### src/rtl/recip_share_arbiter.sv
// Round-robin share of one reciprocal CORDIC unit among NUM_REQ requesters.
// Screens non-positive operands and abandons a launch after TIMEOUT cycles.
module recip_share_arbiter #(
    parameter int NUM_REQ     = 4,
    parameter int INT_LENGTH  = 17,
    parameter int FRAC_LENGTH = 12,
    parameter int TIMEOUT     = 31,
    localparam int W   = INT_LENGTH + FRAC_LENGTH,
    localparam int IDW = $clog2(NUM_REQ)
) (
    input  logic                 CLK,
    input  logic                 RST,
    input  logic [NUM_REQ-1:0]   req_valid,
    input  logic [NUM_REQ*W-1:0] req_data,
    output logic [NUM_REQ-1:0]   req_ready,
    output logic                 rsp_valid,
    output logic [IDW-1:0]       rsp_id,
    output logic [W-1:0]         rsp_data,
    output logic                 rsp_dz,
    output logic                 rsp_timeout,
    output logic                 busy,
    output logic                 recp_enable,
    output logic [W-1:0]         recp_input,
    input  logic [W-1:0]         recp_result,
    input  logic                 recp_valid
);

    localparam int TW = $clog2(TIMEOUT + 1);

    localparam logic [1:0] S_IDLE   = 2'd0;
    localparam logic [1:0] S_LAUNCH = 2'd1;
    localparam logic [1:0] S_WAIT   = 2'd2;
    localparam logic [1:0] S_RESP   = 2'd3;

    localparam logic [W-1:0]   MAXPOS = {1'b0, {(W-1){1'b1}}};
    localparam logic [TW-1:0]  TMAX   = TW'(TIMEOUT);
    localparam logic [IDW-1:0] LAST   = IDW'(NUM_REQ - 1);

    logic [1:0]     state_q, state_d;
    logic [IDW-1:0] ptr_q, ptr_d;
    logic [IDW-1:0] id_q, id_d;
    logic [TW-1:0]  timer_q, timer_d;
    logic [W-1:0]   op_q, op_d;
    logic [W-1:0]   rdata_q, rdata_d;
    logic [IDW-1:0] rid_q, rid_d;
    logic           dz_q, dz_d;
    logic           to_q, to_d;

    logic           win_ok;
    logic [IDW-1:0] win_id;
    logic [W-1:0]   win_op;
    logic           win_nonpos;

    function automatic logic [IDW-1:0] wrap_add(
        input logic [IDW-1:0] base,
        input int             k
    );
        int s;
        s = int'(base) + k;
        if (s >= NUM_REQ) s = s - NUM_REQ;
        return IDW'(s);
    endfunction

    // Rotating-priority search: first valid bit from ptr upward, wrapping
    always_comb begin
        win_ok = 1'b0;
        win_id = ptr_q;
        for (int k = 0; k < NUM_REQ; k++) begin
            if (!win_ok && req_valid[wrap_add(ptr_q, k)]) begin
                win_ok = 1'b1;
                win_id = wrap_add(ptr_q, k);
            end
        end
        win_op     = req_data[int'(win_id)*W +: W];
        win_nonpos = win_op[W-1] || (win_op == '0);
    end

    // One-hot accept, only in IDLE and never while reset is held
    always_comb begin
        req_ready = '0;
        if (state_q == S_IDLE && win_ok && !RST)
            req_ready[win_id] = 1'b1;
    end

    // Scheduler FSM next-state and datapath updates
    always_comb begin
        state_d = state_q;
        ptr_d   = ptr_q;
        id_d    = id_q;
        timer_d = timer_q;
        op_d    = op_q;
        rdata_d = rdata_q;
        rid_d   = rid_q;
        dz_d    = dz_q;
        to_d    = to_q;
        unique case (state_q)
            S_IDLE: begin
                if (win_ok) begin
                    id_d = win_id;
                    op_d = win_op;
                    if (win_nonpos) begin
                        rid_d   = win_id;
                        dz_d    = 1'b1;
                        to_d    = 1'b0;
                        rdata_d = MAXPOS;
                        state_d = S_RESP;
                    end else begin
                        state_d = S_LAUNCH;
                    end
                end
            end
            S_LAUNCH: begin
                timer_d = '0;
                state_d = S_WAIT;
            end
            S_WAIT: begin
                if (recp_valid) begin
                    rid_d   = id_q;
                    dz_d    = 1'b0;
                    to_d    = 1'b0;
                    rdata_d = recp_result;
                    state_d = S_RESP;
                end else if (timer_q == TMAX) begin
                    rid_d   = id_q;
                    dz_d    = 1'b0;
                    to_d    = 1'b1;
                    rdata_d = '0;
                    state_d = S_RESP;
                end else begin
                    timer_d = timer_q + TW'(1);
                end
            end
            S_RESP: begin
                ptr_d   = (id_q == LAST) ? '0 : id_q + IDW'(1);
                state_d = S_IDLE;
            end
            default: state_d = S_IDLE;
        endcase
    end

    // State registers, cleared asynchronously
    always_ff @(posedge CLK or posedge RST) begin
        if (RST) begin
            state_q <= S_IDLE;
            ptr_q   <= '0;
            id_q    <= '0;
            timer_q <= '0;
            op_q    <= '0;
            rdata_q <= '0;
            rid_q   <= '0;
            dz_q    <= 1'b0;
            to_q    <= 1'b0;
        end else begin
            state_q <= state_d;
            ptr_q   <= ptr_d;
            id_q    <= id_d;
            timer_q <= timer_d;
            op_q    <= op_d;
            rdata_q <= rdata_d;
            rid_q   <= rid_d;
            dz_q    <= dz_d;
            to_q    <= to_d;
        end
    end

    assign rsp_valid   = (state_q == S_RESP);
    assign busy        = (state_q != S_IDLE);
    assign recp_enable = (state_q == S_LAUNCH);
    assign recp_input  = op_q;
    assign rsp_id      = rid_q;
    assign rsp_data    = rdata_q;
    assign rsp_dz      = dz_q;
    assign rsp_timeout = to_q;

endmodule

### config.mk
export PLATFORM = asap7
export DESIGN_NAME = recip_share_arbiter
export DESIGN_NICKNAME = d
export VERILOG_FILES = /design/src/rtl/recip_share_arbiter.sv
export SDC_FILE = /design/constraint.sdc
export NUM_CORES = 1
export LEC_CHECK = 0
export ABC_AREA = 1
export BUFFER_PORTS_ARGS = -buffer_cell BUFx4_ASAP7_75t_R
export CORE_MARGIN = 1
export CORE_UTILIZATION = 35
export CORNER = BC
export CTS_CLUSTER_SIZE = 10
export DETAILED_ROUTE_END_ITERATION = 8
export PLACE_DENSITY_LB_ADDON = 0.05
export SETUP_SLACK_MARGIN = 5.0
export SYNTH_ARGS = -nofsm -noshare
export SYNTH_HDL_FRONTEND = slang
export SYNTH_SLANG_ARGS = --single-unit
### constraint.sdc
# times in ps, capacitances in fF
create_clock -name CLK -period 340 [get_ports CLK]
set_input_delay 51 -clock CLK [delete_from_list [all_inputs] [get_ports CLK]]
set_output_delay 51 -clock CLK [all_outputs]
set_load 1 [all_outputs]
; ---- Word level (Yosys, flattened, before mapping)
; Cells that the tools add are included.
[totals]
regBits = 73
input_bits = 152
out_inout_bits = 69
wordCells = 112
[op_classes]
n_addsub = 9
n_mul = 1
magnitude_cmp = 10
n_eq_ne = 10
n_shift = 1
n_mux = 52
reduce_logical = 20
[ops]
columns = operator, n
row1 = 29-bit 2-to-1 mux, 4
row2 = 116-bit by 8-bit variable part select with 29-bit output, 1
row3 = 29-bit case mux with 2 select lines, 1
row4 = 2-bit 2-to-1 mux, 17
row5 = 29-bit zero test, 1
row6 = 1-bit 2-to-1 mux, 17
row7 = "2-bit by 3-bit less-than comparator with 1-bit output, second input constant", 5
row8 = 5-bit 2-to-1 mux, 2
row9 = 5-bit case mux with 2 select lines, 1
row10 = "3-bit greater-or-equal comparator, second input constant", 3
row11 = 1-bit binary-select mux with 2-bit select, 4
row12 = "2-bit inequality test, second input constant", 4
row13 = 2-bit case mux with 4 select lines, 1
row14 = "2-bit by 1-bit subtractor with 2-bit output, second input constant", 4
row15 = "2-bit by 5-bit multiplier with 7-bit output, second input constant", 1
row16 = "2-bit by 2-bit adder with 3-bit output, second input constant", 2
row17 = "2-bit equality test, second input constant", 3
row18 = 1-bit logical AND, 6
row19 = 2-bit nonzero test, 3
row20 = "5-bit by 1-bit adder with 5-bit output, second input constant", 1
row21 = "5-bit equality test, second input constant", 1
row22 = 1-bit zero test, 4
row23 = 4-bit 2-to-1 mux, 1
row24 = 1-bit case mux with 2 select lines, 2
row25 = other kinds (13), 14

; ---- Depth between registers and ports, before layout
; Gate-level depths: netlist (run 1).
[depth]
depth_word = 21
depth_mapped = 24
mapped_depth_nobuf = 20

; ---- Worst setup path after synthesis (run 1)
; Ideal clock, no wire load.
[synth_timing]
path_type = register to register
startpoint = register ptr_q[0]
endpoint = register rdata_q[11], in the netlist rsp_data[11]
setup_ps = 14.9
t_arrival_ps = 368.6
t_required_ps = 325.1
path_slack_ps = -43.5
stages_incl_launch_ff = 24
path_buffers = 4
period_less_slack_ps = 383.5
path_cell_list = DFFASRHQNx1 -> BUFx6f -> BUFx6f -> NAND2x2 -> INVx1 -> OAI21x1 -> NAND2x2 -> NAND3x1 -> NOR2x1 -> INVx1 -> NAND2x1 -> AOI21x1 -> BUFx3 -> OAI21x1 -> NAND2x1 -> NOR2x1 -> NAND2x1 -> NOR2x1 -> NAND2x1 -> OAI21x1 -> OAI21x1 -> BUFx6f -> NAND2x2 -> NAND2x2
[synth_via]
elab_chain_len = 20
word_cells_on_any_way = 44
classes_between = add/sub: 7 / mul: 1 / order compare: 4 / eq/ne: 2 / shift: 1 / mux: 20 / reduce/logical: 9
[synth_rtl]
columns = element, line
row1 = start: declaration, 40  ; logic [IDW-1:0] ptr_q, ptr_d;
row2 = start signal: assignment, 155  ; ptr_q <= ptr_d;
row3 = branches (longest 19 deep; another with 2-bit by 1-bit adder with 3-bit output), -
row4 = 4-bit AND reduction (no line) (*), -
row5 = end signal: assignment, 159  ; rdata_q <= rdata_d;
row6 = end: declaration, 44  ; logic [W-1:0] rdata_q, rdata_d;
; Mark *: on every way between the ends. The select of a mux whose other input is x is not followed.
; A chain may end at the register's enable or synchronous reset.

; ---- Worst setup path in the final report (run 1)
[layout_timing]
startpoint = register ptr_q[0]
endpoint = register rdata_q[9], in the netlist rsp_data[9]
; Same word-level chain as after synthesis.

==> results of run 1 <==
cell type report:
cell class | count | area [µm²]
tie | 73 | 3.193
clock buffer | 13 | 1.677
timing repair buffer | 389 | 42.68
multi-input combinational | 607 | 69.85
clock inverter | 3 | 0.2479
fill | 1805 | 152.1
sequential | 73 | 27.67
tap | 130 | 3.791
inverter | 174 | 7.757
cell families (layout without fill, tap and decap cells):
logic type / Yosys count / in the layout
buffers and inverters: 238 / 579
flip-flops: 73 / 73
AO/OA/AOI/OAI: 251 / 251
other: 1 / 73
AND/OR/NAND/NOR: 351 / 352
XOR/XNOR: 4 / 4
repair_timing:
| action | 4_1_cts | 5_1_grt |
|---|---|---|
| pin swaps | 22 | 17 |
| gates resized for setup | 49 | 24 |
| cloned | 10 | 3 |
| setup buffers | 24 | 24 |
| setup endpoints to repair | 38 | 41 |
worst max-delay path, cell delays in order, from the launching register on:
cell         delay [ps]
DFFASRHQNx1          44
BUFx6f               20
INVx6                11
NAND2x2               8
NAND3x1              15
NAND2x2              18
INVx3                13
BUFx3                15
OAI21x1               7
NAND2x1              11
AOI21x1               9
OAI21x1              28
BUFx6f               23
BUFx3                15
OAI21x1               8
NAND2x1              12
NOR2x1               12
NAND2x1              10
NOR2x1               12
NAND2x1              12
OAI21x1              12
OAI21x1              13
BUFx6f               19
BUFx12f              19
NAND2x2               9
NAND2x2               7
layer usage:
| layer | vias to the layer above | part of all wire |
|---|---|---|
| M1 | 3604 | - |
| M7 | - | 0 |
| M2 | 4789 | 0.42 |
| M5 | 0 | 0.040 |
| M6 | 0 | 0 |
| M4 | 103 | 0.077 |
| M3 | 370 | 0.47 |
cells in the mapped netlist:
cell type,n,area share
OA21x2,8,0.0075
XOR2x2,3,0.0044
XNOR2x2,1,0.0015
AND2x2,8,0.0064
BUFx2,34,0.023
INVx4,1,0.00080
NAND3x1,4,0.0059
AO21x1,68,0.054
NAND2x1,106,0.085
NOR3x2,1,0.0027
TIEHIx1,1,0.00040
DFFASRHQNx1,73,0.25
NOR2x2,2,0.0027
AOI22x1,3,0.0040
AO32x1,1,0.0011
AOI211x1,1,0.0016
INVx1,171,0.068
NOR3x1,70,0.10
BUFx3,19,0.015
BUFx6f,7,0.0093
INVx2,2,0.0011
NAND3x2,1,0.0027
AOI21x1,80,0.085
OAI21x1,89,0.095
BUFx4f,4,0.0043
NOR2x1,84,0.067
NAND2x2,65,0.087
OA211x2,1,0.0011
AND3x1,10,0.0080
worst max path at each step:
stage	end	slack, ps	depth (start not counted)
floorplan	rsp_data[11]	-39	22
global placement	rsp_data[1]	-72	23
detailed placement	rsp_data[19]	-73	23
CTS	rsp_data[14]	-67	22
global route	rsp_data[27]	-86	22
finish	rsp_data[9]	-69	25
stage by stage:
step | hold slack [ps] | std cells | utilization | setup TNS (ps)
3_3_place_gp | 38.32 | 1385 | 0.4718 | -2268
5_1_grt | 19.03 | 1462 | 0.5077 | -3068
2_1_floorplan | 36.93 | 990 | - | -1194
4_1_cts | 20.59 | 1435 | 0.4950 | -2300
3_5_place_dp | 39.02 | 1385 | 0.4718 | -2284
6_report | 23.25 | 1462 | 0.5077 | -2409
registers in the layout, summed over array words and instances (netlist names):
signal,count
id_q,2
state_q,2
rsp_dz,1
rsp_id,2
timer_q,5
ptr_q,2
recp_input,29
rsp_timeout,1
rsp_data,29
cells in the final DEF, fill, tap and decap left out, drive strengths merged:
cell type	n
OAI21	89
AOI211	1
NAND2	172
AO32	1
BUF	402
NOR2	86
TIEHI	73
NOR3	71
XOR2	3
OA211	1
INV	177
AND2	8
AOI21	80
AND3	10
NAND3	5
OA21	8
AO21	68
DFFASRHQN	73
XNOR2	1
AOI22	3
==> impl_metrics.env, run 1 <==
export IMPL_outcome="complete, but fails checks"
export IMPL_violations="setup timing"
export IMPL_areaGrowthSynthToFinish_pct=43.38
export IMPL_place_congestion=0.5430
export IMPL_post_route_cell_area_um2=156.9
export IMPL_post_route_cells_drive_above_1_share=0.3919
export IMPL_cts_tree="built"
export IMPL_cp_data_required_time_ps=375
export IMPL_route_m4_wl_um=222
export IMPL_synth_seq_cells=73
export IMPL_io_pin_count=221
export IMPL_pins_over_their_slew_limit=0
export IMPL_numCtsBuffers=9
export IMPL_total_of_warnings_raised_by_yosys=1
export IMPL_drtAntennaViolNets=0
export IMPL_cts_path_max_buffers=2
export IMPL_setup_slack_ps=-68.57
export IMPL_grt_m3_usage=0.1730
export IMPL_synth_compound_area_share=0.2497
export IMPL_timing_hold_worst_endpoint="rsp_data[28]"
export IMPL_synthesis_area_um2=109.4
export IMPL_drc=0
export IMPL_worst_endpoint_arrival_ps=444
export IMPL_globalRoutem2Util=0.2173
export IMPL_timing_critical_path_fanout_max=9
export IMPL_largest_net_degree_at_the_start_of_global_routing=74
export IMPL_via_count=8866
export IMPL_max_freq_mhz=2448
export IMPL_pre_cts_ws_ps=-72.64
export IMPL_synth_seq_area_share=0.2529
export IMPL_finalWorstPathRequiredPeriod_ps=408.6
export IMPL_r2r_start="ptr_q[0]"
export IMPL_critical_path_class="register to register"
export IMPL_worst_slew_margin_rel=0.6726
export IMPL_cts_hold_repair_buffers=0
export IMPL_timing_max_cap_violations=0
export IMPL_die_area_um2=387.3
export IMPL_final_setup_viol_count=39
export IMPL_clkSlewWorstSetupHoldPaths_ps=18
export IMPL_hold_path_class="input pin to register"
export IMPL_port_buffers=220
export IMPL_drt_iter0_drc=110
export IMPL_synth_simple_gate_area_share=0.3694
export IMPL_clk_insertion_delay_late_ps=48
export IMPL_ff_to_ff_end="rsp_data[9]"
export IMPL_hp_start="recp_result[28]"
export IMPL_start_util=0.3541
export IMPL_pre_antenna_drt_iters=4
export IMPL_synth_xor_xnor_area_share=0.005864
export IMPL_total_clock_sinks=73
export IMPL_grtUsagem4=0.03114
export IMPL_worstSetupEndpointType="register"
export IMPL_h_tree_depth=3
export IMPL_min_path_cells=3
export IMPL_skew_ps=2.666
export IMPL_num_nets_final=1479
export IMPL_rows=65
export IMPL_postSynthAreaPerCell_um2=0.1192
export IMPL_placed_area_um2=145.8
export IMPL_count_of_inserted_antenna_diode_cells=0
export IMPL_synth_adder_area_share=0
export IMPL_timing_critical_path_from="ptr_q[0]"
export IMPL_grt_use_total=0.09139
export IMPL_route_layer_m2_wl_um=1200
export IMPL_dominant_combinational_cell_family_by_area_after_synthesis="simple AND/OR/NAND/NOR gates"
export IMPL_cts_root_buf="BUFx4"
export IMPL_count_of_endpoints_failing_hold_in_the_final_timing_report=0
export IMPL_worst_slew_pin_slew_ps=104.8
export IMPL_yosysUniqueCellTypes=29
export IMPL_chipHeight_um=19.68
export IMPL_core_um2=309.0
export IMPL_grt_most_used_layer="M2"
export IMPL_gr_total_overflow=0
export IMPL_reg2reg_slack_ps=-69
export IMPL_drt_wirelength_per_cell_um=1.966
export IMPL_finalCritPeriodShare=1.202
export IMPL_grt_first_pass_wirelength_um=4475
export IMPL_vias_in_the_first_global_route=8510
export IMPL_dp_hpwl_um=2190
export IMPL_number_of_cells_traversed_by_the_worst_register_to_register_path=25
export IMPL_die_width_um=19.68
export IMPL_setup_repair_after_global_routing_missed_its_margin="yes"
export IMPL_finalWirelength_um=2875
export IMPL_m3_length_um=1339
export IMPL_number_of_instances_in_the_synthesized_netlist=918
export IMPL_timing_critical_path_from_type="register"
export IMPL_route_detailed_vias_per_inst=6.064
Power of run 1 is left out: the tool's default activity adds up to more than one toggle a clock period on the data nets, which glitch-free logic cannot reach.
==> run 2, diff against run 1 <==
--- a/config.mk
+++ b/config.mk
@@ -5,7 +5,7 @@
 export SDC_FILE = /design/constraint.sdc
 export NUM_CORES = 1
 export LEC_CHECK = 0
-export ABC_AREA = 1
+export ABC_AREA = 0
 export BUFFER_PORTS_ARGS = -buffer_cell BUFx4_ASAP7_75t_R
 export CORE_MARGIN = 1
 export CORE_UTILIZATION = 35
==> run 2 against run 1 <==
  * The run now ends clean
  * Critical path depth is 11 lower
  * Die area is 30% lower
  * Setup slack improved by 82 ps
  * Hold slack got worse by 9.1 ps
  * First-iteration DRC count is 80% higher
==> impl_metrics.env, run 2 <==
export IMPL_number_of_cells_traversed_by_the_worst_register_to_register_path=14
export IMPL_num_nets_final=1016
export IMPL_pre_antenna_drt_iters=4
export IMPL_port_buffers=220
export IMPL_finalWirelength_um=2000
export IMPL_areaGrowthSynthToFinish_pct=41.59
export IMPL_layout_commonest_cell="BUFx4"
export IMPL_crit_path_max_incr_delay_ps=41
export IMPL_h_tree_depth=3
export IMPL_largest_net_degree_at_the_start_of_global_routing=63
export IMPL_route_detailed_vias_per_inst=6.499
export IMPL_via_count=6337
export IMPL_pins_over_their_slew_limit=0
export IMPL_count_of_endpoints_failing_hold_in_the_final_timing_report=0
export IMPL_cp_endpoint="rsp_dz"
export IMPL_drtAntennaViolNets=0
export IMPL_timing_critical_path_from="ptr_q[0]"
export IMPL_finalSetupTns_ps=0
export IMPL_outcome="finished, final reports clean"
export IMPL_max_freq_mhz=3058
export IMPL_numCtsBuffers=9
export IMPL_clk_insertion_delay_late_ps=47
export IMPL_place_congestion=0.5494
export IMPL_worst_endpoint_arrival_ps=361
export IMPL_worst_slew_pin_slew_ps=161.0
export IMPL_count_of_inserted_antenna_diode_cells=0
export IMPL_crit_buf_inv=4
export IMPL_worst_ir_drop_vdd_mv=6.639
export IMPL_slowest_cell_on_the_critical_path="DFFASRHQNx1"
export IMPL_synthesis_area_um2=72.68
export IMPL_grt_first_pass_wirelength_um=3048
export IMPL_post_synth_top_count_cell="INVx1"
export IMPL_cts_tree="built"
export IMPL_synth_seq_cells=73
export IMPL_cts_path_max_buffers=2
export IMPL_cp_data_required_time_ps=374
export IMPL_finalCritPeriodShare=0.9618
export IMPL_vias_in_the_first_global_route=6329
export IMPL_core_um2=205.5
export IMPL_netlist_top_cells_area="DFFASRHQNx1 38%, AO21x1 8.1%, AND2x2 7.3%, AOI21x1 5.3%, INVx1 5.1%"
export IMPL_synth_top_cell_by_area="DFFASRHQNx1"
export IMPL_ff_to_ff_end="rsp_dz"
export IMPL_dp_hpwl_um=1526
export IMPL_io_pin_count=221
export IMPL_drc=0
export IMPL_route_layer_m2_wl_um=711
export IMPL_synth_top_area_frac=0.3807
export IMPL_placedCellCount=950
export IMPL_synth_commonest_cells="85 x INVx1, 73 x DFFASRHQNx1, 67 x AO21x1"
export IMPL_worstSetupEndpointType="register"
export IMPL_r2r_start="ptr_q[0]"
export IMPL_final_fill_count=1189
export IMPL_highest_count_cells_in_the_layout_ignoring_fill_and_taps="229 x BUFx4, 84 x INVx1, 73 x DFFASRHQNx1, 73 x TIEHIx1, 65 x AO21x1"
export IMPL_cts_hold_repair_buffers=0
export IMPL_total_clock_sinks=73
export IMPL_timing_critical_path_fanout_max=20
export IMPL_postSynthAreaPerCell_um2=0.1277
export IMPL_timing_critical_path_max_delay_family="compound AO/OA/AOI/OAI gates"
export IMPL_critical_path_class="register to register"
export IMPL_setup_repair_after_global_routing_missed_its_margin="no"
export IMPL_die_area_um2=269.3
export IMPL_power_per_cell_area_nw_per_um2=24380
export IMPL_synth_flop_cell="DFFASRHQNx1"
export IMPL_design_power_total_w=0.002509
export IMPL_post_route_cells_drive_above_1_share=0.4361
export IMPL_m3_length_um=944
export IMPL_drt_wirelength_per_cell_um=2.051
export IMPL_rows=53
export IMPL_start_util=0.3536
export IMPL_grt_use_total=0.08900
export IMPL_gr_total_overflow=0
export IMPL_timing_critical_path_depth=14
export IMPL_drt_iter0_drc=198
export IMPL_cellLeakagePower_nw=57.76
export IMPL_skew_ps=2.730
export IMPL_timing_max_cap_violations=0
export IMPL_hold_path_class="input pin to async pin"
export IMPL_number_of_instances_in_the_synthesized_netlist=569
export IMPL_holdWs_ps=14.12
export IMPL_cts_root_buf="BUFx4"
export IMPL_finalWorstPathRequiredPeriod_ps=327.0
export IMPL_worst_slew_margin_rel=0.4968
export IMPL_timing_critical_path_from_type="register"
export IMPL_clkSlewWorstSetupHoldPaths_ps=18
export IMPL_reg2reg_slack_ps=13
export IMPL_multi_input_gate_area_um2=37.15
export IMPL_route_m4_wl_um=214
export IMPL_asyncSetResetFlopFracSynth=1.000
export IMPL_final_setup_viol_count=0
export IMPL_path_cells="BUFx3, NAND2x1, OA211x2, BUFx3, OAI21x1, BUFx6f, AO21x1, OA22x2, OR4x1, OR4x1, OA21x2, AO21x2, BUFx6f, AOI22x1"
export IMPL_chipHeight_um=16.41
export IMPL_final_seq_area_um2=27.67
export IMPL_die_width_um=16.41
export IMPL_total_of_warnings_raised_by_yosys=1
export IMPL_yosysUniqueCellTypes=30
export IMPL_synth_seq_area_share=0.3807
export IMPL_stdcell_count=975
-- run 2: worst min-delay path by stage --
| stage | startpoint | endpoint | slack (ps) | cells past startpoint |
|---|---|---|---|---|
| final | RST | recp_input[16] | 14 | 2 |
| after CTS | RST | recp_input[16] | 12 | 2 |
| after global placement | recp_input[11] | recp_input[11] | 38 | 1 |
| after global routing | RST | recp_input[16] | 11 | 2 |
| after detailed placement | recp_input[3] | recp_input[3] | 38 | 1 |
| after floorplan | recp_input[11] | recp_input[11] | 37 | 1 |
-- run 2: power breakdown --
| group | leakage (nW) | total, W | internal, W | switching (W) |
|---|---|---|---|---|
| sequential | 8.71 | 0.000665 | 0.000544 | 0.000121 |
| combinational | 47.6 | 0.00160 | 0.000857 | 0.000747 |
| clock | 1.47 | 0.000239 | 0.000112 | 0.000127 |
| total | 57.8 | 0.00251 | 0.00151 | 0.000995 |
-- run 2: cells by family after synthesis --
logic type | count (synthesis) | synth area share
other | 1 | 0.0006018
buffers and inverters | 131 | 0.1107
AND/OR/NAND/NOR | 187 | 0.2349
XOR/XNOR | 1 | 0.002207
flip-flops | 73 | 0.3807
AO/OA/AOI/OAI | 176 | 0.2708
-- run 2: per-stage QoR --
stage / area, µm² / util / setup WS, ps
global placement: 100.0 / 0.4866 / -2.651
CTS: 102.3 / 0.4976 / 5.125
floorplan: 75.83 / - / 14.97
finish: 102.9 / 0.5006 / 12.98
detailed placement: 100.0 / 0.4866 / -3.313
global route: 102.9 / 0.5006 / 4.968
-- run 2: final cells by class --
type | count | area share
Clock buffer | 11 | 0.01346
Clock inverter | 5 | 0.004250
Inverter | 85 | 0.03627
Multi-Input combinational cell | 365 | 0.3610
Sequential cell | 73 | 0.2689
Tap cell | 106 | 0.03004
Tie cell | 73 | 0.03103
Timing Repair Buffer | 257 | 0.2550
-- run 2: layer usage --
layer,vias to the layer above,track usage,share of wire
M7,-,0,0
M1,2438,-,-
M4,136,0.04120,0.11
M2,3350,0.1868,0.36
M3,413,0.1726,0.47
M6,0,0,0
M5,0,0.03769,0.066
-- run 2: repair_timing --
item,CTS,global route
gates cloned,0,4
setup endpoints to repair,31,32
resized for setup,1,8
setup buffers,4,1
hold endpoints to repair,0,0
(Power assumes the default switching activity.)
==> run 3, diff against run 2 <==
--- a/config.mk
+++ b/config.mk
@@ -7,6 +7,9 @@
 export LEC_CHECK = 0
 export ABC_AREA = 0
 export BUFFER_PORTS_ARGS = -buffer_cell BUFx4_ASAP7_75t_R
+export CELL_PAD_IN_SITES_DETAIL_PLACEMENT = 0
+export CELL_PAD_IN_SITES_GLOBAL_PLACEMENT = 1
+export CORE_ASPECT_RATIO = 0.5
 export CORE_MARGIN = 1
 export CORE_UTILIZATION = 35
 export CORNER = BC
==> constraint.sdc (replaced) <==
# times in ps, capacitances in fF
create_clock -name CLK -period 310 [get_ports CLK]
set_input_delay 46.5 -clock CLK [delete_from_list [all_inputs] [get_ports CLK]]
set_output_delay 46.5 -clock CLK [all_outputs]
set_load 1 [all_outputs]
==> run 3 against run 2 <==
  * The run now ends with setup timing unresolved
  * Flip-flop and latch count unchanged
  * Sequential share of layout area decreased by 0.16 points
  * Wire length increased by 2.9%
  * First-iteration DRC count decreased by 45%
  * Power increased by 12%
  * Cell area increased by 0.58%
  * Non-clock buffer count increased by 12
  * Cell count decreased by 2.2%
  * Setup slack got worse by 37 ps
  * Register-to-register slack got worse by 37 ps
  * Largest cell class unchanged
==> impl_metrics.env, run 3 (synthesis results as in run 2) <==
export IMPL_outcome="complete, but fails checks"
export IMPL_violations="setup timing"
export IMPL_cts_hold_repair_buffers=0
export IMPL_worst_ir_drop_vdd_mv=6.457
export IMPL_io_pin_count=221
export IMPL_number_of_cells_traversed_by_the_worst_register_to_register_path=13
export IMPL_cts_path_max_buffers=2
export IMPL_route_m4_wl_um=261
export IMPL_die_width_um=22.38
export IMPL_clk_insertion_delay_late_ps=48
export IMPL_slowest_cell_on_the_critical_path="DFFASRHQNx1"
export IMPL_start_util=0.3583
export IMPL_path_cells="BUFx3, NOR3x1, OR3x1, OA21x2, BUFx6f, AO21x1, OA22x2, OR4x1, OR4x1, OA21x2, AO21x2, BUFx6f, AOI21x1"
export IMPL_gr_total_overflow=0
export IMPL_utilization=0.5103
export IMPL_crit_path_max_incr_delay_ps=56
export IMPL_dp_hpwl_um=1581
export IMPL_areaGrowthSynthToFinish_pct=42.41
export IMPL_total_clock_sinks=73
export IMPL_m3_length_um=888
export IMPL_setup_repair_after_global_routing_missed_its_margin="yes"
export IMPL_via_count=6314
export IMPL_timing_critical_path_max_delay_family="compound AO/OA/AOI/OAI gates"
export IMPL_highest_count_cells_in_the_layout_ignoring_fill_and_taps="228 x BUFx4, 84 x INVx1, 73 x DFFASRHQNx1, 73 x TIEHIx1, 65 x AO21x1"
export IMPL_timing_max_cap_violations=0
export IMPL_chipHeight_um=12.19
export IMPL_pre_antenna_drt_iters=5
export IMPL_drtAntennaViolNets=0
export IMPL_route_detailed_vias_per_inst=6.618
export IMPL_layout_commonest_cell="BUFx4"
export IMPL_rows=37
export IMPL_power_per_cell_area_nw_per_um2=27180
export IMPL_drt_wirelength_per_cell_um=2.158
export IMPL_skew_ps=3.098
export IMPL_finalCritPeriodShare=1.077
export IMPL_crit_buf_inv=3
export IMPL_count_of_endpoints_failing_hold_in_the_final_timing_report=0
export IMPL_clkSlewWorstSetupHoldPaths_ps=18
export IMPL_finalWorstPathRequiredPeriod_ps=333.8
export IMPL_hold_path_class="input pin to async pin"
export IMPL_reg2reg_slack_ps=-24
export IMPL_ff_to_ff_end="rsp_data[16]"
export IMPL_place_congestion=0.5478
export IMPL_worst_endpoint_arrival_ps=369
export IMPL_drc=0
export IMPL_worstSetupEndpointType="register"
export IMPL_core_um2=202.8
export IMPL_route_layer_m2_wl_um=790
export IMPL_holdWs_ps=13.39
export IMPL_cts_tree="built"
export IMPL_num_nets_final=1028
export IMPL_post_route_cell_area_um2=103.5
export IMPL_r2r_start="ptr_q[0]"
export IMPL_timing_critical_path_fanout_max=14
export IMPL_die_area_um2=272.8
export IMPL_grt_use_total=0.09218
export IMPL_vias_in_the_first_global_route=6166
export IMPL_pins_over_their_slew_limit=0
export IMPL_timing_critical_path_depth=13
export IMPL_grt_first_pass_wirelength_um=3181
export IMPL_numCtsBuffers=9
export IMPL_finalWirelength_um=2059
export IMPL_final_setup_viol_count=34
export IMPL_max_freq_mhz=2995
export IMPL_post_route_cells_drive_above_1_share=0.4443
export IMPL_cellLeakagePower_nw=59.14
export IMPL_timing_critical_path_from_type="register"
export IMPL_port_buffers=220
export IMPL_largest_net_degree_at_the_start_of_global_routing=74
export IMPL_worst_slew_margin_rel=0.3616
export IMPL_worst_slew_pin_slew_ps=204.3
export IMPL_drt_iter0_drc=108
export IMPL_final_fill_count=1149
export IMPL_count_of_inserted_antenna_diode_cells=0
export IMPL_timing_critical_path_from="ptr_q[0]"
export IMPL_placed_area_um2=100.5
export IMPL_h_tree_depth=3
export IMPL_cp_data_required_time_ps=345
export IMPL_cts_root_buf="BUFx4"
export IMPL_pre_cts_ws_ps=-34.65
export IMPL_setup_slack_ps=-23.84
export IMPL_critical_path_class="register to register"
export IMPL_cp_endpoint="rsp_data[16]"
==> run 3: where the power goes <==
| group | switching, W | internal [W] | leakage (nW) |
|---|---|---|---|
| clock network | 0.000133 | 0.000133 | 1.49 |
| logic | 0.000833 | 0.000985 | 48.9 |
| registers | 0.000131 | 0.000597 | 8.71 |
==> run 3: repair_timing <==
action | in CTS | in global routing
cloned | 2 | 0
pin swaps | 2 | 3
setup buffers | 1 | 3
endpoints found under the setup margin | 37 | 38
gates resized for setup | 14 | 3
hold endpoints to repair | 0 | 0
==> run 3: cell type report <==
class	count	area [µm²]	share of cell area
Multi-Input combinational cell	365	37.21	0.3595
Timing Repair Buffer	269	27.72	0.2678
Sequential cell	73	27.67	0.2674
Inverter	85	3.732	0.03606
Tie cell	73	3.193	0.03085
Tap cell	74	2.158	0.02085
Clock buffer	12	1.560	0.01507
Clock inverter	3	0.2624	0.002536
==> run 3: stage by stage <==
stage / power, W / setup TNS (ps) / instances
finish: 0.002813 / -693.9 / 954
global route: 0.002929 / -1036 / 954
CTS: 0.002817 / -635.3 / 951
detailed placement: 0.002513 / -1073 / 933
global placement: 0.002506 / -1086 / 933
floorplan: 0.002008 / -387.3 / 641
==> run 3: routing by layer <==
metal / global-route usage / up-vias / part of all wire
M1: - / 2461 / -
M2: 0.1996 / 3294 / 0.38
M3: 0.1648 / 419 / 0.43
M4: 0.05833 / 138 / 0.13
M5: 0.03365 / 2 / 0.057
M6: 0 / 0 / 0
M7: 0 / - / 0
==> run 3: worst register-to-register path, stage delays in order, from the launching register on <==
cell and delay (ps):
DFFASRHQNx1 56, BUFx3 20, NOR3x1 8, OR3x1 24, OA21x2 17, BUFx6f 18, AO21x1 21, OA22x2 19
OR4x1 27, OR4x1 30, OA21x2 20, AO21x2 26, BUFx6f 21, AOI21x1 13
==> run 3: worst min path at each step <==
stage / startpoint / endpoint / slack [ps] / depth (start not counted)
finish: RST / ptr_q[1] / 13 / 3
CTS: recp_result[28] / rsp_data[28] / 15 / 2
global placement: recp_input[21] / recp_input[21] / 38 / 1
global route: RST / ptr_q[1] / 13 / 3
detailed placement: recp_input[21] / recp_input[21] / 38 / 1
floorplan: recp_input[11] / recp_input[11] / 37 / 1
